--- config.mk ---
export PLATFORM = asap7
export DESIGN_NAME = ahb_lite_master
export DESIGN_NICKNAME = d
export VERILOG_FILES = /design/src/rtl/ahb_lite_pkg.sv /design/src/rtl/ahb_addr_gen.sv /design/src/rtl/ahb_lite_master.sv
export SDC_FILE = /design/constraint.sdc
export NUM_CORES = 1
export LEC_CHECK = 0
export BUFFER_PORTS_ARGS = -buffer_cell BUFx2_ASAP7_75t_R
export CORE_AREA = 1 1 19 19.2
export CORNER = TC
export DETAILED_ROUTE_END_ITERATION = 6
export DIE_AREA = 0 0 20 20.2
export GPL_TIMING_DRIVEN = 0
export PLACE_DENSITY = 0.85
export SKIP_LAST_GASP = 1
export SYNTH_ARGS = -nofsm -noshare
export SYNTH_HDL_FRONTEND = slang
export SYNTH_SLANG_ARGS = --single-unit
--- constraint.sdc ---
# times in ps, capacitances in fF
create_clock -name HCLK -period 470 [get_ports HCLK]
set_input_delay 117.5 -clock HCLK [delete_from_list [all_inputs] [get_ports HCLK]]
set_output_delay 117.5 -clock HCLK [all_outputs]
set_load 1 [all_outputs]
--- src/rtl/ahb_lite_pkg.sv ---
// Shared AHB-Lite encodings, master FSM state type and a size helper.
package ahb_lite_pkg;

  localparam logic [1:0] HTRANS_IDLE   = 2'b00;
  localparam logic [1:0] HTRANS_BUSY   = 2'b01;
  localparam logic [1:0] HTRANS_NONSEQ = 2'b10;
  localparam logic [1:0] HTRANS_SEQ    = 2'b11;

  localparam logic [2:0] HBURST_SINGLE = 3'b000;
  localparam logic [2:0] HBURST_INCR4  = 3'b011;

  localparam logic [2:0] HSIZE_BYTE = 3'b000;
  localparam logic [2:0] HSIZE_HALF = 3'b001;
  localparam logic [2:0] HSIZE_WORD = 3'b010;

  typedef enum logic [2:0] {
    StIdle,
    StAddr,
    StBurst,
    StLast,
    StErr2
  } state_t;

  // Bytes moved per beat for an HSIZE encoding.
  function automatic logic [31:0] size_bytes(input logic [2:0] size);
    return 32'd1 << size;
  endfunction

endpackage

--- src/rtl/ahb_addr_gen.sv ---
// Beat counter and address incrementer; its address register drives HADDR directly.
module ahb_addr_gen
  import ahb_lite_pkg::*;
(
  input  logic        clk,
  input  logic        rst_n,
  input  logic        load,
  input  logic        step,
  input  logic [31:0] load_addr,
  input  logic [2:0]  size,
  output logic [31:0] addr,
  output logic [1:0]  beat
);

  logic [31:0] addr_q;
  logic [1:0]  beat_q;

  // Load on command accept, advance one beat per completed address phase.
  always_ff @(posedge clk) begin
    if (!rst_n) begin
      addr_q <= 32'd0;
      beat_q <= 2'd0;
    end else if (load) begin
      addr_q <= load_addr;
      beat_q <= 2'd0;
    end else if (step) begin
      addr_q <= addr_q + size_bytes(size);
      beat_q <= beat_q + 2'd1;
    end
  end

  assign addr = addr_q;
  assign beat = beat_q;

endmodule

--- src/rtl/ahb_lite_master.sv ---
// AHB-Lite master: turns one command into a SINGLE or INCR4 transfer with registered bus outputs.
// Define AHB_LITE_MASTER_INCR4_EN to enable INCR4 bursts; otherwise every command is SINGLE.
module ahb_lite_master
  import ahb_lite_pkg::*;
#(
  parameter logic [3:0] HPROT_VAL = 4'b0011,
  parameter logic [1:0] HSEL_VAL  = 2'b01
) (
  input  logic         HCLK,
  input  logic         HRESET,
  input  logic         cmd_valid,
  output logic         cmd_ready,
  input  logic         cmd_write,
  input  logic [31:0]  cmd_addr,
  input  logic [2:0]   cmd_size,
  input  logic         cmd_incr4,
  input  logic [127:0] cmd_wdata,
  output logic         rd_valid,
  output logic [31:0]  rd_data,
  output logic         rd_err,
  output logic         cmd_done,
  output logic         cmd_err,
  output logic [31:0]  HADDR,
  output logic [31:0]  HWDATA,
  output logic [1:0]   HTRANS,
  output logic [2:0]   HBURST,
  output logic [2:0]   HSIZE,
  output logic [3:0]   HPROT,
  output logic [1:0]   HSEL,
  output logic         HWRITE,
  input  logic [31:0]  HRDATA,
  input  logic         HREADY,
  input  logic         HRESP
);

  state_t         state_q, state_d;
  logic [1:0]     htrans_q, htrans_d, hsel_q, hsel_d, last_beat_q, last_beat_d;
  logic [2:0]     hburst_q, hburst_d, hsize_q, hsize_d;
  logic           hwrite_q, hwrite_d;
  logic [31:0]    hwdata_q, hwdata_d, rd_data_q, rd_data_d;
  logic [127:0]   wdata_q, wdata_d;
  logic           rd_valid_q, rd_valid_d, rd_err_q, rd_err_d, done_q, done_d, err_q, err_d;
  logic           load, step;
  logic [1:0]     beat;
  logic [31:0]    cmd_bytes;
  logic           incr4_sel, cross_1k, cmd_bad;

  assign cmd_bytes = size_bytes(cmd_size);

`ifdef AHB_LITE_MASTER_INCR4_EN
  assign incr4_sel = cmd_incr4;
  // An INCR4 must stay inside one 1 KB region.
  assign cross_1k  = cmd_incr4 &&
                     (({22'd0, cmd_addr[9:0]} + {cmd_bytes[29:0], 2'b00}) > 32'd1024);
`else
  assign incr4_sel = cmd_incr4 & 1'b0;
  assign cross_1k  = 1'b0;
`endif

  assign cmd_bad = (cmd_size > HSIZE_WORD) || ((cmd_addr & (cmd_bytes - 32'd1)) != 32'd0) ||
                   cross_1k;

  ahb_addr_gen u_addr_gen (
    .clk       (HCLK),
    .rst_n     (HRESET),
    .load      (load),
    .step      (step),
    .load_addr (cmd_addr),
    .size      (hsize_q),
    .addr      (HADDR),
    .beat      (beat)
  );

  // Next-state and registered-output decode; everything holds while HREADY is low.
  always_comb begin
    state_d     = state_q;
    htrans_d    = htrans_q;
    hsel_d      = hsel_q;
    hburst_d    = hburst_q;
    hsize_d     = hsize_q;
    hwrite_d    = hwrite_q;
    hwdata_d    = hwdata_q;
    wdata_d     = wdata_q;
    last_beat_d = last_beat_q;
    rd_data_d   = rd_data_q;
    rd_valid_d  = 1'b0;
    rd_err_d    = 1'b0;
    done_d      = 1'b0;
    err_d       = 1'b0;
    load        = 1'b0;
    step        = 1'b0;
    unique case (state_q)
      StIdle: begin
        if (cmd_valid) begin
          if (cmd_bad) begin
            done_d = 1'b1;
            err_d  = 1'b1;
          end else begin
            load        = 1'b1;
            state_d     = StAddr;
            htrans_d    = HTRANS_NONSEQ;
            hsel_d      = HSEL_VAL;
            hburst_d    = incr4_sel ? HBURST_INCR4 : HBURST_SINGLE;
            hsize_d     = cmd_size;
            hwrite_d    = cmd_write;
            wdata_d     = cmd_wdata;
            last_beat_d = incr4_sel ? 2'd3 : 2'd0;
          end
        end
      end
      StAddr, StBurst: begin
        // In StBurst a data phase of the previous beat overlaps the current address phase.
        if (state_q == StBurst && HRESP && !HREADY) begin
          htrans_d = HTRANS_IDLE;
          state_d  = StErr2;
        end else if (HREADY) begin
          if (state_q == StBurst && !hwrite_q) begin
            rd_valid_d = 1'b1;
            rd_data_d  = HRDATA;
            rd_err_d   = HRESP;
          end
          if (state_q == StBurst && HRESP) begin
            done_d   = 1'b1;
            err_d    = 1'b1;
            htrans_d = HTRANS_IDLE;
            hsel_d   = 2'b00;
            state_d  = StIdle;
          end else begin
            hwdata_d = wdata_q[{beat, 5'd0} +: 32];
            if (beat == last_beat_q) begin
              htrans_d = HTRANS_IDLE;
              state_d  = StLast;
            end else begin
              step     = 1'b1;
              htrans_d = HTRANS_SEQ;
              state_d  = StBurst;
            end
          end
        end
      end
      StLast: begin
        if (HRESP && !HREADY) begin
          state_d = StErr2;
        end else if (HREADY) begin
          if (!hwrite_q) begin
            rd_valid_d = 1'b1;
            rd_data_d  = HRDATA;
            rd_err_d   = HRESP;
          end
          done_d  = 1'b1;
          err_d   = HRESP;
          hsel_d  = 2'b00;
          state_d = StIdle;
        end
      end
      StErr2: begin
        if (HREADY) begin
          if (!hwrite_q) begin
            rd_valid_d = 1'b1;
            rd_data_d  = HRDATA;
            rd_err_d   = 1'b1;
          end
          done_d   = 1'b1;
          err_d    = 1'b1;
          htrans_d = HTRANS_IDLE;
          hsel_d   = 2'b00;
          state_d  = StIdle;
        end
      end
      default: state_d = StIdle;
    endcase
  end

  // State and output registers with synchronous active-low reset.
  always_ff @(posedge HCLK) begin
    if (!HRESET) begin
      state_q     <= StIdle;
      htrans_q    <= HTRANS_IDLE;
      hsel_q      <= 2'b00;
      hburst_q    <= HBURST_SINGLE;
      hsize_q     <= 3'b000;
      hwrite_q    <= 1'b0;
      hwdata_q    <= 32'd0;
      wdata_q     <= 128'd0;
      last_beat_q <= 2'd0;
      rd_data_q   <= 32'd0;
      rd_valid_q  <= 1'b0;
      rd_err_q    <= 1'b0;
      done_q      <= 1'b0;
      err_q       <= 1'b0;
    end else begin
      state_q     <= state_d;
      htrans_q    <= htrans_d;
      hsel_q      <= hsel_d;
      hburst_q    <= hburst_d;
      hsize_q     <= hsize_d;
      hwrite_q    <= hwrite_d;
      hwdata_q    <= hwdata_d;
      wdata_q     <= wdata_d;
      last_beat_q <= last_beat_d;
      rd_data_q   <= rd_data_d;
      rd_valid_q  <= rd_valid_d;
      rd_err_q    <= rd_err_d;
      done_q      <= done_d;
      err_q       <= err_d;
    end
  end

  assign cmd_ready = (state_q == StIdle);
  assign HTRANS    = htrans_q;
  assign HSEL      = hsel_q;
  assign HBURST    = hburst_q;
  assign HSIZE     = hsize_q;
  assign HWRITE    = hwrite_q;
  assign HWDATA    = hwdata_q;
  assign HPROT     = HPROT_VAL;
  assign rd_valid  = rd_valid_q;
  assign rd_data   = rd_data_q;
  assign rd_err    = rd_err_q;
  assign cmd_done  = done_q;
  assign cmd_err   = err_q;

endmodule

* Word level (Yosys, flattened, before mapping)
Cells that the tools add are included.
** Word-level totals
- Register bits :: 241
- Bits of input ports :: 202
- Output and inout port bits :: 116
- Logic and storage cells :: 128
** Operators by class
- $add $sub $neg :: 3
- Magnitude comparators :: 1
- Equal/unequal tests :: 13
- Shift-type cells :: 3
- Mux-type cells :: 67
- Bitwise operators :: 5
- Reductions and logical operators :: 22
** Operators with widths (count)
- 32-bit two-way mux :: 8
- 128-bit by 8-bit variable part select with 32-bit output :: 1
- 32-bit one-hot mux with 3 select lines :: 1
- 1-bit by 3-bit << shifter with 32-bit output (first input constant) :: 2
- 32-bit adder :: 1
- 32-bit AND :: 1
- 32-bit nonzero test :: 1
- 32-bit by 1-bit subtractor with 32-bit output (second input constant) :: 1
- 1-bit two-way mux :: 30
- 2-bit two-way mux :: 15
- 3-bit two-way mux :: 6
- 2-bit != test (second input constant) :: 8
- 3-bit one-hot mux with 4 select lines :: 1
- 5-bit AND reduction :: 2
- 1-bit one-hot mux with 4 select lines :: 2
- 2-bit one-hot mux with 4 select lines :: 1
- 7-bit AND reduction :: 1
- 3-bit by 2-bit == test with 1-bit output (second input constant) :: 2
- 1-bit one-hot mux with 3 select lines :: 2
- 2-bit one-hot mux with 3 select lines :: 1
- 3-bit AND reduction :: 2
- 3-bit nonzero test :: 2
- 1-bit logical AND :: 4
- 1-bit NOT :: 4
- other kinds (13) :: 15

* Longest topological paths before layout
Gate-level depths: netlist of run 1.
- Word-level depth :: 9
- Gate-level depth with buffers :: 13
- Gate-level depth less buffers :: 11

* By module
Synthesis of run 1 repeated with hierarchy kept, for this count alone.
** Second synthesis, totals
- Cells, all modules :: 1457
- Area total of the unflattened synthesis :: 178.970 um^2
** Modules (own cells, without submodules)
- ahb_lite_master :: times used 1, cells each 1067, area an instance 136.148 um^2, sequential area each 60.070 um^2
- ahb_addr_gen :: times used 1, cells each 390, area an instance 42.821 um^2, sequential area each 9.914 um^2

* Worst setup path before layout of run 1
OpenSTA, ideal clock, no wires.
- Path type :: register to register
- Start :: register hsize_q[2] (netlist: HSIZE[2])
- End :: register u_addr_gen.addr_q[13] (netlist: u_addr_gen.addr[13])
- Setup time :: 20.6 ps
- Data arrival time :: 413.5 ps
- Required time :: 449.4 ps
- Slack :: 35.9 ps
- Cell stages (with the launch flop) :: 13
- Path buffers :: 2
- Period minus slack after synthesis :: 434.1 ps
- Path through :: DFFHQNx1 > BUFx2 > AND4x1 > INVx1 > FAx1 > AO21x1 > AND4x1 > OA211x2 > OA21x2 > BUFx6f > AND3x1 > OR3x1 > AND4x1
** On the way
- Longest elaborated chain between the ends :: 4
** RTL lines
- start, declared :: RTL line ahb_lite_master.sv:38 : logic [2:0] hburst_q, hburst_d, hsize_q, hsize_d;
- start signal, assigned :: RTL line ahb_lite_master.sv:196 : hsize_q <= hsize_d;
- 1-bit by 3-bit << shifter with 32-bit output :: RTL line ahb_lite_pkg.sv:26 : return 32'd1 << size;
- 32-bit adder :: RTL line ahb_addr_gen.sv:27 : addr_q <= addr_q + size_bytes(size);
- 32-bit two-way mux :: RTL line ahb_addr_gen.sv:26 : end else if (step) begin
- 32-bit two-way mux :: RTL line ahb_addr_gen.sv:23 : end else if (load) begin
- end signal, assigned :: RTL line ahb_addr_gen.sv:24 : addr_q <= load_addr;
- end signal, assigned :: RTL line ahb_addr_gen.sv:27
- end, declared :: RTL line ahb_addr_gen.sv:15 : logic [31:0] addr_q;
No other way between the ends. The select of a mux whose other input is x is not followed.
A chain may end at the register's enable or synchronous reset.

* Worst setup path in the final report of run 1
- Start :: register hsize_q[0] (netlist: HSIZE[0])
- End :: register u_addr_gen.addr_q[28] (netlist: u_addr_gen.addr[28])
The elaborated chain is that of the path after synthesis.

==> out/summary.log, run 1 <==
qor: setup_path.worstPathMaxFanout 10
qor: grt.grt_first_pass_wirelength 7061 um
qor: sta.clock.fmax 2200 MHz
qor: run_status.run_status complete, no violations
qor: cells_and_area.filler_cell_count 1,701
qor: pwr.vdd_drop_max 2.647 mV
qor: die.vertical_die_dimension 20.20 um
qor: clock_tree.clk_path_buf_depth 3
qor: clock_tree.cts_tree built
qor: setup_path.crit_buf_inv 3
qor: cells_and_area.design.final.nets 1,946
qor: sta.timing.slew.headroom 63.64%
qor: clock_tree.clkTransAtPathRegs 16 ps
qor: setup_path.worst_setup_path_start_kind flop
qor: setup_path.source_of_the_worst_register_to_register_timing_path HSIZE[0]
qor: cells_and_area.syn2layout_area_growth 19.29%
qor: setup_path.cp_data_arrival_time 537 ps
qor: yosys.synth-warning-count 1
qor: die.io_pins 318
qor: clock_tree.clkLatencyLatePin 102 ps
qor: sta.fin_crit_sh 96.70%
qor: yosys.portion_of_the_post_synthesis_area_used_by_sequential_elements 40.04%
qor: yosys.postSynthRegisterBits 240
qor: setup_path.reg2regPathDepth 12
qor: die.floorplan.core_area 324.3 um2
qor: place.place.port_buffers 307
qor: die.floorplan.initialDensity 53.89%
qor: detailed_routing.detail_route.first_pass.iterations 6
qor: sta.finalClockSkew 9.916 ps
qor: detailed_routing.drc_errors 0
qor: worst_hold_path.hold-path-endpoint u_addr_gen.addr[24]
qor: detailed_routing.antenna_left 0
qor: setup_path.r2r_setup_slack 16 ps
qor: grt.grt_usage 13.62%
qor: sta.finalMaxSlewViolations 0
qor: setup_path.critPathKind flop to flop
qor: sta.tightest_pin_transition 116.4 ps
qor: setup_path.slowest_delay 61 ps
qor: die.dieArea 404.0 um2
qor: detailed_routing.drt_wl_total 4723 um
qor: yosys.avgSynthCellArea 0.1253 um2
qor: setup_path.reg2reg_to u_addr_gen.addr[28]
qor: detailed_routing.drt_m2_wl 1552 um
qor: pwr.power.static_leakage 210.7 nW
qor: detailed_routing.drt-wirelength-per-cell 2.495 um
qor: grt.globalRouteOverflowTotal 0
qor: yosys.syn_inst 1,395
qor: die.fp.dieW 20 um
qor: sta.setup_viol 0
qor: sta.grt_setup_unrepaired no
qor: setup_path.setup.worst_path.end_class flop
qor: worst_hold_path.worstHoldPathType input port to flop
qor: clock_tree.clock-root-buffer BUFx4_ASAP7_75t_R
qor: setup_path.cp_common_cell AND4x1_ASAP7_75t_R
qor: setup_path.timing.critical_path.max_delay_family compound AO/OA/AOI/OAI gates
qor: detailed_routing.routed_via_density 7.669
qor: grt.grt_start_max_net_pins 14
qor: yosys.synth_cell_types 48
qor: clock_tree.cts-htree-levels 1
qor: detailed_routing.detail_route.iter0.violations 430
qor: yosys.netlist_area 174.8 um2
qor: pwr.cellPowerDensity 9131 mW/mm2
qor: die.rows 67
qor: grt.grt_pass1_vias 13,510
qor: sta.fin_crit 454.5 ps
qor: clock_tree.cts_hold_buffers 0
qor: detailed_routing.dr_total_vias 14,520
qor: setup_path.worstPathCellList BUFx12f -> BUFx6f -> AND4x1 -> INVx1 -> FAx1 -> AO21x1 -> AND4x1 -> OA211x2 -> OA21x2 -> AND3x2 -> AO32x1 -> AO221x1
qor: place.place_congestion 0.5967
qor: clock_tree.clock_sinks 240
qor: place.dpl.cell_count 1,842
qor: detailed_routing.m3_wirelength 2185 um
qor: sta.count_of_final_hold_check_violations 0
qor: worst_hold_path.holdCritStartpoint cmd_addr[24]
qor: cells_and_area.diodes 0
qor: place.place_hpwl 3650 um
qor: setup_path.timing.critical_path.slowest_stage_cell DFFHQNx1_ASAP7_75t_R
qor: pwr.post-layout-total-power 1.904 mW
qor: worst_hold_path.hold_path_depth 3
qor: cells_and_area.layout_cell_share_with_drive_strength_beyond_1 53.67%
qor: detailed_routing.m4RoutedLength 703 um
qor: run.drv_cap 0
qor: cells_and_area.final_instance_count_excl_fillers 1,893
qor: setup_path.required_time_at_the_endpoint_of_the_critical_path 552 ps
qor: clock_tree.cts_inserted_buffers 29
==> kinds of logic after synthesis <==
family / Yosys count / share of synthesized area, %
XOR/XNOR: 12 / 1.126
flip-flops: 240 / 40.04
adder cells (fa/ha/maj): 1 / 0.1168
buffers and inverters: 318 / 10.55
other: 2 / 0.05005
AND/OR/NAND/NOR: 441 / 22.66
AO/OA/AOI/OAI: 381 / 25.45
==> layout by cell type, fill, tap and decap left out, types with 2 or more instances in the layout <==
master,count
AO211x2_ASAP7_75t_R,3
OA21x2_ASAP7_75t_R,17
OR4x1_ASAP7_75t_R,11
NOR3x1_ASAP7_75t_R,3
AOI21x1_ASAP7_75t_R,11
OR2x2_ASAP7_75t_R,112
AO21x1_ASAP7_75t_R,35
INVx1_ASAP7_75t_R,188
AND4x1_ASAP7_75t_R,13
BUFx4_ASAP7_75t_R,3
AO32x1_ASAP7_75t_R,16
OAI21x1_ASAP7_75t_R,7
NAND2x1_ASAP7_75t_R,150
AOI221x1_ASAP7_75t_R,2
BUFx2_ASAP7_75t_R,415
DFFHQNx1_ASAP7_75t_R,239
BUFx6f_ASAP7_75t_R,5
BUFx8_ASAP7_75t_R,26
AO221x1_ASAP7_75t_R,3
BUFx4f_ASAP7_75t_R,9
OA211x2_ASAP7_75t_R,273
XNOR2x2_ASAP7_75t_R,8
BUFx3_ASAP7_75t_R,18
INVx3_ASAP7_75t_R,2
AND3x2_ASAP7_75t_R,2
TIELOx1_ASAP7_75t_R,6
NOR2x1_ASAP7_75t_R,16
XNOR2x1_ASAP7_75t_R,3
BUFx10_ASAP7_75t_R,2
INVx2_ASAP7_75t_R,5
AND2x2_ASAP7_75t_R,31
AND3x1_ASAP7_75t_R,29
OR5x1_ASAP7_75t_R,3
TIEHIx1_ASAP7_75t_R,2
AOI211x1_ASAP7_75t_R,8
INVx4_ASAP7_75t_R,2
AND5x1_ASAP7_75t_R,5
OR3x1_ASAP7_75t_R,62
==> metrics by stage <==
step / hold WS (ps) / area (um2) / TNS, ps / util, % / setup WS (ps)
after floorplan: 67.82 / 175.0 / 0 / - / 35.92
after global placement: 69.93 / 201.3 / 0 / 62.08 / 2.534
after detailed placement: 69.26 / 201.3 / -0.04410 / 62.08 / -0.04410
after CTS: 42.57 / 208.1 / 0 / 64.17 / 8.208
after global routing: 41.66 / 208.5 / 0 / 64.29 / 3.305
final: 45.69 / 208.5 / 0 / 64.29 / 15.51
==> synth_stat cells, drive strengths merged <==
| cell | n | area [um2] |
|---|---|---|
| AOI221 | 2 | 0.4082 |
| NOR2 | 17 | 1.545 |
| XNOR2 | 11 | 1.808 |
| TIELO | 1 | 0.04374 |
| OA21 | 17 | 1.735 |
| OA211 | 273 | 31.84 |
| AND4 | 13 | 1.327 |
| AO221 | 3 | 0.4374 |
| OR5 | 3 | 0.3499 |
| AO32 | 16 | 1.866 |
| AND3 | 31 | 2.741 |
| AND2 | 32 | 2.858 |
| AND5 | 5 | 0.5832 |
| TIEHI | 1 | 0.04374 |
| OR3 | 63 | 5.526 |
| OR2 | 112 | 9.798 |
| NOR3 | 3 | 0.4811 |
| OAI21 | 7 | 0.8165 |
| AOI211 | 8 | 1.400 |
| AO33 | 1 | 0.1458 |
| DFFHQN | 240 | 69.98 |
| AOI21 | 11 | 1.283 |
| OA22 | 1 | 0.1458 |
| AO21 | 36 | 3.164 |
| AO222 | 1 | 0.1750 |
| NAND3 | 1 | 0.1604 |
| XOR2 | 1 | 0.1604 |
| OA31 | 1 | 0.2187 |
| OAI22 | 1 | 0.1458 |
| FA | 1 | 0.2041 |
| BUF | 122 | 9.681 |
| NAND2 | 150 | 13.12 |
| OR4 | 11 | 1.123 |
| AO211 | 3 | 0.6998 |
| INV | 196 | 8.763 |
==> where the power goes <==
| group | leakage, nW | internal [mW] | switching [mW] |
|---|---|---|---|
| clock network | 8.83 | 0.261 | 0.213 |
| logic | 149 | 0.307 | 0.285 |
| registers | 53.3 | 0.786 | 0.0512 |
| total | 211 | 1.35 | 0.549 |
==> area by class of cell <==
cell class	count	area, um2	share of cell area [%]
Buffer	122	9.696	4.650
Clock buffer	46	6.707	3.217
Clock inverter	1	0.07290	0.03497
Inverter	196	8.763	4.203
Multi-Input combinational cell	835	86.27	41.38
Sequential cell	240	70.00	33.57
Tap cell	134	3.907	1.874
Tie cell	8	0.3499	0.1678
Timing Repair Buffer	311	22.73	10.90
==> tightest hold or removal path: stages <==
cell and delay, ps:
BUFx2_ASAP7_75t_R 17, OAI21x1_ASAP7_75t_R 11, AOI221x1_ASAP7_75t_R 11
==> routing by layer <==
layer / GRT usage [%] / vias to the layer above
M1: - / 5446
M4: 4.426 / 255
M7: 0 / -
M6: 0 / 8
M5: 4.797 / 10
M2: 30.19 / 7537
M3: 27.15 / 1261
==> sequential cells by signal, summed over array words and instances (netlist names), 2 cells and up <==
signal and flops:
state_q 3, u_addr_gen.beat 2, HTRANS 2, HWDATA 32, HSIZE 3, wdata_q 128, rd_data 32, u_addr_gen.addr 32
==> how the worst max path moves through the flow <==
stage | startpoint | endpoint | slack, ps | cells past startpoint
2_1_floorplan | HSIZE[2] | u_addr_gen.addr[13] | 36 | 12
3_3_place_gp | HSIZE[2] | u_addr_gen.addr[13] | 3 | 12
3_5_place_dp | HSIZE[2] | u_addr_gen.addr[28] | -0.04 | 11
4_1_cts | HSIZE[2] | u_addr_gen.addr[28] | 8 | 11
5_1_grt | HSIZE[0] | u_addr_gen.addr[13] | 3 | 13
6_report | HSIZE[0] | u_addr_gen.addr[28] | 16 | 12
==> timing repair <==
action	in CTS	in global routing
endpoints found under the setup margin	2	4
setup buffers	0	4
gates resized for setup	1	1
pin swaps	0	1
hold endpoints to repair	0	0
Power figures use the tool's default switching activity.
==> inputs of run 2 (changes only) <==
Settings changed: CORE_AREA 1 1 19 19.2 to 1 1 19.2 19.4, DIE_AREA 0 0 20 20.2 to 0 0 20.2 20.4, SYNTH_HIERARCHICAL from default to 1, SYNTH_MINIMUM_KEEP_SIZE from default to 0.
Clock period 470 ps to 540 ps, I/O delays scaled along.
==> out/summary.log, run 2 <==
qor: setup_path.worst_setup_path_start_kind flop
qor: cells_and_area.filler_cell_count 1,763
qor: sta.finalClockSkew 8.624 ps
qor: sta.fin_crit_sh 89.51%
qor: sta.final.setup.tns 0 ps
qor: sta.count_of_final_hold_check_violations 0
qor: clock_tree.clk_path_buf_depth 3
qor: yosys.avgSynthCellArea 0.1228 um2
qor: clock_tree.cts-htree-levels 1
qor: yosys.synth_comb_area_leader compound AO/OA/AOI/OAI gates
qor: yosys.synthArstFlopShare 0%
qor: pwr.power.share.combinational 31.1%
qor: yosys.post_synth_fa_ha_maj_area_fraction 0.1874%
qor: yosys.synth-simple-area-share 20.30%
qor: cells_and_area.largest-register wdata_q
qor: sta.whs 58.25 ps
qor: sta.fin_crit 483.3 ps
qor: clock_tree.cts_hold_buffers 0
qor: setup_path.required_time_at_the_endpoint_of_the_critical_path 636 ps
qor: cells_and_area.design.final.nets 2,005
qor: yosys.synth-compound-area-share 27.47%
qor: yosys.netlist.area_leader.share 39.10%
qor: setup_path.worstPathMaxFanout 10
qor: grt.grt_first_pass_wirelength 7000 um
qor: detailed_routing.detail_route.first_pass.iterations 4
qor: yosys.ys_top_cells_by_count DFFHQNx1_ASAP7_75t_R, OA211x2_ASAP7_75t_R, INVx1_ASAP7_75t_R
qor: place.place_congestion 0.5892
qor: detailed_routing.dr_total_vias 14,770
qor: yosys.synthTopCellsByArea DFFHQNx1_ASAP7_75t_R, OA211x2_ASAP7_75t_R, AO21x1_ASAP7_75t_R, NAND2x1_ASAP7_75t_R, INVx1_ASAP7_75t_R
qor: sta.finalMaxSlewViolations 0
qor: yosys.portion_of_the_post_synthesis_area_used_by_sequential_elements 39.10%
qor: clock_tree.cts-resized-gates 0
qor: clock_tree.clkLatencyLatePin 104 ps
qor: die.floorplan.core_area 328.2 um2
qor: yosys.syn_inst 1,457
qor: setup_path.critPathKind flop to flop
qor: clock_tree.clock_sinks 240
qor: setup_path.cp_data_arrival_time 579 ps
qor: pwr.power.static_leakage 217.9 nW
qor: cells_and_area.final_instance_count_excl_fillers 1,958
qor: sta.setup_viol 0
qor: grt.grt_start_max_net_pins 16
qor: grt.globalRouteOverflowTotal 0
qor: place.place_hpwl 3613 um
qor: cells_and_area.largest_register_ffs 128
qor: clock_tree.clock-root-buffer BUFx4_ASAP7_75t_R
qor: pwr.sequentialPowerShare 41.8%
qor: worst_hold_path.worstHoldPathType input port to flop
qor: die.vertical_die_dimension 20.40 um
qor: pwr.cellPowerDensity 8092 mW/mm2
qor: detailed_routing.detail_route.iter0.violations 423
qor: yosys.synth-warning-count 33
qor: detailed_routing.routed_via_density 7.541
qor: sta.timing.slew.headroom 76.58%
qor: yosys.synth_cell_types 43
qor: pwr.p_int 1.224 mW
qor: setup_path.slowest_delay 65 ps
qor: place.place.port_buffers 307
qor: grt.grt_usage 13.24%
qor: cells_and_area.layout_cell_share_with_drive_strength_beyond_1 47.20%
qor: die.io_pins 318
qor: setup_path.setup.worst_path.end_class flop
qor: sta.setup_ws_final 56.66 ps
qor: place.dpl.cell_count 1,904
qor: sta.grt_setup_unrepaired no
qor: yosys.netlist_area 179.0 um2
qor: grt.grt_pass1_vias 13,870
qor: cells_and_area.diodes 0
qor: yosys.synth_largest_area_cell DFFHQNx1_ASAP7_75t_R
qor: place.placement.setup.worst_slack 0.6635 ps
qor: die.floorplan.initialDensity 54.53%
qor: die.rows 67
qor: yosys.synthMostInstantiatedCell DFFHQNx1_ASAP7_75t_R
qor: setup_path.timing.critical_path.slowest_stage_cell DFFHQNx1_ASAP7_75t_R
qor: pwr.clkPwrFrac 27.1%
qor: pwr.p_sw 504.1 uW
qor: run.drv_cap 0
qor: clock_tree.cts_inserted_buffers 30
qor: pwr.vdd_drop_max 2.878 mV
qor: detailed_routing.drc_errors 0
qor: run_status.run_status complete, no violations
qor: clock_tree.post-cts-setup-buffers 0
qor: setup_path.cp_common_cell BUFx2_ASAP7_75t_R
qor: detailed_routing.drt_wl_total 4669 um
qor: clock_tree.clkTransAtPathRegs 15 ps
qor: cells_and_area.syn2layout_area_growth 19.34%
qor: pwr.swShare 29.17%
qor: detailed_routing.antenna_left 0
qor: die.fp.dieW 20.20 um
qor: die.dieArea 412.1 um2
qor: yosys.synth-xor-area-share 1.548%
qor: cells_and_area.mostFrequentLayoutCell BUFx2_ASAP7_75t_R
qor: sta.clock.fmax 2069 MHz
qor: clock_tree.cts_tree built
qor: sta.tightest_pin_transition 74.96 ps
qor: yosys.postSynthRegisterBits 240
qor: setup_path.worstPathCellList BUFx2 -> AND4x1 -> OAI21x1 -> BUFx6f -> NOR2x1 -> BUFx2 -> INVx1 -> BUFx2 -> OR4x1 -> INVx1 -> OA211x2 -> XNOR2x2 -> OA211x2
qor: yosys.synth_ff_type DFFHQNx1_ASAP7_75t_R
qor: detailed_routing.drt-wirelength-per-cell 2.385 um
qor: cells_and_area.most-common-layout-cells BUFx2_ASAP7_75t_R, DFFHQNx1_ASAP7_75t_R, OA211x2_ASAP7_75t_R
## run 2: cell count changes in the layout (fill, tap and decap cells not counted), moves of 9 or more
cell | before | now
AND2x2_ASAP7_75t_R | 31 | 17
AND3x1_ASAP7_75t_R | 29 | 55
AO21x1_ASAP7_75t_R | 35 | 156
BUFx2_ASAP7_75t_R | 415 | 406
INVx1_ASAP7_75t_R | 188 | 202
NOR2x1_ASAP7_75t_R | 16 | 50
OA211x2_ASAP7_75t_R | 273 | 237
OA21x2_ASAP7_75t_R | 17 | 32
OR2x2_ASAP7_75t_R | 112 | 46
OR3x1_ASAP7_75t_R | 62 | 39
## run 2: worst paths after layout
| check | start | cells past startpoint | endpoint | slack [ps] |
|---|---|---|---|---|
| setup / recovery | state_q[2] | 13 | u_addr_gen/addr[21] | 57 |
| hold / removal | cmd_addr[9] | 2 | u_addr_gen/addr[9] | 58 |
| setup reg to reg | state_q[2] | 13 | u_addr_gen/addr[21] | 57 |
| hold reg to reg | HSEL[0] | 2 | HSEL[0] | 73 |
## run 2: stage by stage
step | utilization (%) | total power, mW | area [um2]
6_report | 65.07 | 1.728 | 213.6
5_1_grt | 65.07 | 1.776 | 213.6
4_1_cts | 65.07 | 1.727 | 213.6
3_5_place_dp | 62.62 | 1.273 | 205.5
3_3_place_gp | 62.62 | 1.267 | 205.5
2_1_floorplan | - | 1.140 | 179.2
## run 2: kinds of logic (layout without fill, tap and decap cells)
logic type | count (synthesis) | in the layout
AOI/OAI and AO/OA | 457 | 457
xor gates and xnor gates | 17 | 17
adders and majority gates | 2 | 2
buffers and inverters | 339 | 700
DFF | 240 | 240
other | 2 | 8
and+or+nand+nor | 400 | 400
## run 2: power groups by stage
stage | logic (mW) | registers [mW] | clock network (mW)
3_5_place_dp | 0.534 | 0.739 | 0
5_1_grt | 0.563 | 0.725 | 0.488
3_3_place_gp | 0.529 | 0.739 | 0
4_1_cts | 0.536 | 0.722 | 0.469
6_report | 0.538 | 0.722 | 0.468
2_1_floorplan | 0.407 | 0.733 | 0
## run 2: area by class of cell
cell class              count  area (um2)  area share [%]
plain buffers             133       11.21           5.250
clock buffers              52       7.917           3.707
clock inverters             2      0.1458         0.06826
inverters                 206       9.083           4.253
multi-input cells         876       88.60           41.48
flip-flops and latches    240       69.98           32.77
well taps                 134       3.907           1.829
tie cells                   8      0.3499          0.1638
repair buffers            307       22.38           10.48
## run 2: worst max-delay path, delay by kind of cell, from the launching register on
family / cells / cell delay, ps
and+or+nand+nor: 3 / 104
buffers and inverters: 6 / 190
DFF: 1 / 65
xor gates and xnor gates: 1 / 35
AOI/OAI and AO/OA: 3 / 77
## run 2: per-layer routing
| metal | track usage (%) | routed length, um | vias to the layer above |
|---|---|---|---|
| M5 | 4.788 | 285 | 2 |
| M1 | - | - | 5658 |
| M7 | 0 | 0 | - |
| M6 | 0 | 0 | 0 |
| M3 | 25.98 | 2109 | 1198 |
| M4 | 4.430 | 642 | 248 |
| M2 | 29.63 | 1631 | 7659 |
==> inputs of run 3 (changes only) <==
Settings changed: CORE_AREA 1 1 19.2 19.4 to 1 1 22.3 22.5, DIE_AREA 0 0 20.2 20.4 to 0 0 23.3 23.5, PLACE_DENSITY 0.85 to 0.67.
==> out/summary.log, run 3 (synthesis gave the netlist of run 2 again) <==
qor: place.place_congestion 0.5979
qor: clock_tree.clkTransAtPathRegs 17 ps
qor: pwr.vdd_drop_max 3.938 mV
qor: clock_tree.clk_path_buf_depth 3
qor: grt.grt_first_pass_wirelength 7500 um
qor: detailed_routing.drt_m2_wl 1999 um
qor: place.dpl.cell_count 1,928
qor: clock_tree.cts-htree-levels 1
qor: cells_and_area.layout_cell_share_with_drive_strength_beyond_1 46.35%
qor: place.place.port_buffers 307
qor: sta.setup_ws_final 51.01 ps
qor: cells_and_area.largest-register wdata_q
qor: sta.whs 71.44 ps
qor: worst_hold_path.worstHoldPathType flop to flop
qor: detailed_routing.drc_errors 0
qor: setup_path.source_of_the_worst_register_to_register_timing_path state_q[2]
qor: run.drv_cap 0
qor: die.io_pins 318
qor: setup_path.r2r_setup_slack 51 ps
qor: worst_hold_path.hold-path-endpoint HSEL[0]
qor: clock_tree.cts_tree built
qor: clock_tree.cts_inserted_buffers 15
qor: sta.finalClockSkew 8.565 ps
qor: sta.clock.fmax 2045 MHz
qor: setup_path.worstPathMaxFanout 10
qor: setup_path.critPathKind flop to flop
qor: sta.tightest_pin_transition 84.95 ps
qor: run_status.run_status complete, no violations
qor: grt.grt_pass1_vias 13,340
qor: detailed_routing.dr_total_vias 14,610
qor: detailed_routing.drt_wl_total 5094 um
qor: clock_tree.clock-root-buffer BUFx8_ASAP7_75t_R
qor: place.place_hpwl 3977 um
qor: setup_path.reg2reg_to u_addr_gen/addr[21]
qor: cells_and_area.final_instance_count_excl_fillers 1,953
qor: sta.fin_crit 489.0 ps
qor: clock_tree.clock_sinks 240
qor: die.rows 79
qor: setup_path.setup.worst_path.end_class flop
qor: grt.grt_usage 10.86%
qor: sta.count_of_final_hold_check_violations 0
qor: detailed_routing.detail_route.first_pass.iterations 4
qor: cells_and_area.design.final.nets 1,990
qor: sta.fin_crit_sh 90.55%
qor: die.floorplan.initialDensity 39.54%
qor: setup_path.worst_setup_path_start_kind flop
qor: detailed_routing.m3_wirelength 2291 um
qor: detailed_routing.topRoutingLayerUsed M6
qor: clock_tree.post-cts-setup-buffers 0
qor: sta.finalMaxSlewViolations 0
qor: worst_hold_path.hold_path_depth 2
qor: detailed_routing.drt-wirelength-per-cell 2.608 um
qor: cells_and_area.mostFrequentLayoutCell BUFx2_ASAP7_75t_R
qor: die.fp.dieW 23.30 um
qor: detailed_routing.routed_via_density 7.479
qor: setup_path.reg2regPathDepth 13
qor: worst_hold_path.holdCritStartpoint HSEL[0]
qor: cells_and_area.most-common-layout-cells BUFx2_ASAP7_75t_R, DFFHQNx1_ASAP7_75t_R, OA211x2_ASAP7_75t_R
qor: cells_and_area.diodes 0
qor: sta.timing.slew.headroom 73.45%
qor: die.vertical_die_dimension 23.50 um
qor: die.dieArea 547.6 um2
qor: setup_path.required_time_at_the_endpoint_of_the_critical_path 616 ps
qor: detailed_routing.detail_route.iter0.violations 355
qor: clock_tree.cts_hold_buffers 0
qor: clock_tree.cts-resized-gates 0
qor: die.floorplan.core_area 452.7 um2
qor: cells_and_area.largest_register_ffs 128
qor: sta.final.setup.tns 0 ps
qor: pwr.cellPowerDensity 7850 mW/mm2
qor: cells_and_area.syn2layout_area_growth 18.57%
qor: detailed_routing.antenna_left 0
qor: sta.grt_setup_unrepaired no
qor: pwr.power.static_leakage 216.0 nW
qor: detailed_routing.m4RoutedLength 518 um
qor: sta.setup_viol 0
qor: place.placement.setup.worst_slack -4.480 ps
qor: clock_tree.clkLatencyLatePin 86 ps
qor: grt.globalRouteOverflowTotal 0
qor: setup_path.cp_data_arrival_time 565 ps
qor: grt.grt_start_max_net_pins 25
## run 3: cell count changes in the layout (fill, tap and decap cells not counted), moves of 2 or more
cell and delta:
BUFx16f_ASAP7_75t_R +12, BUFx4f_ASAP7_75t_R -4, BUFx8_ASAP7_75t_R -24, BUFx2_ASAP7_75t_R -9
INVx6_ASAP7_75t_R +2, BUFx4_ASAP7_75t_R -3, BUFx10_ASAP7_75t_R -5
## run 3: worst max path at each step
stage / startpoint / end / depth (start not counted)
5_1_grt: state_q[2] / u_addr_gen/addr[21] / 13
3_5_place_dp: HRESP / u_addr_gen/addr[21] / 14
4_1_cts: state_q[2] / u_addr_gen/addr[21] / 13
6_report: state_q[2] / u_addr_gen/addr[21] / 13
2_1_floorplan: HRESP / u_addr_gen/addr[21] / 13
3_3_place_gp: HRESP / u_addr_gen/addr[21] / 14
## run 3: power breakdown
group | internal [mW] | total, mW | switching (mW)
registers | 0.669 | 0.720 | 0.0508
clock network | 0.207 | 0.406 | 0.199
logic | 0.279 | 0.540 | 0.261
## run 3: metrics by stage
stage          instance area [um2]  total power, mW  utilization [%]
2_1_floorplan                179.2            1.140                -
5_1_grt                      212.2            1.717            46.88
6_report                     212.2            1.666            46.88
4_1_cts                      212.2            1.673            46.88
3_3_place_gp                 206.2            1.277            45.56
3_5_place_dp                 206.2            1.279            45.56
## run 3: final cells by class
cell class / instances / area, um2
buffer: 133 / 11.21
tap: 158 / 4.607
clock buffer: 19 / 5.118
fill: 2410 / 240.5
sequential: 240 / 69.98
tie: 8 / 0.3499
timing repair buffer: 307 / 22.38
inverter: 206 / 9.083
clock inverter: 6 / 0.8748
multi-input combinational: 876 / 88.60
## run 3: layer usage
| layer | GRT usage, % | up-vias |
|---|---|---|
| M1 | - | 5614 |
| M2 | 25.62 | 7723 |
| M3 | 20.92 | 1046 |
| M4 | 3.167 | 219 |
| M5 | 3.587 | 4 |
| M6 | 0 | 0 |
| M7 | 0 | - |
## run 3: worst max-delay path, stage by stage, from the launching register on
cell and delay (ps):
DFFHQNx1_ASAP7_75t_R 66, BUFx2_ASAP7_75t_R 39, AND4x1_ASAP7_75t_R 45, OAI21x1_ASAP7_75t_R 18, BUFx6f_ASAP7_75t_R 29, NOR2x1_ASAP7_75t_R 17
BUFx2_ASAP7_75t_R 37, INVx1_ASAP7_75t_R 31, BUFx2_ASAP7_75t_R 43, OR4x1_ASAP7_75t_R 42, INVx1_ASAP7_75t_R 10, OA211x2_ASAP7_75t_R 28
XNOR2x2_ASAP7_75t_R 35, OA211x2_ASAP7_75t_R 31
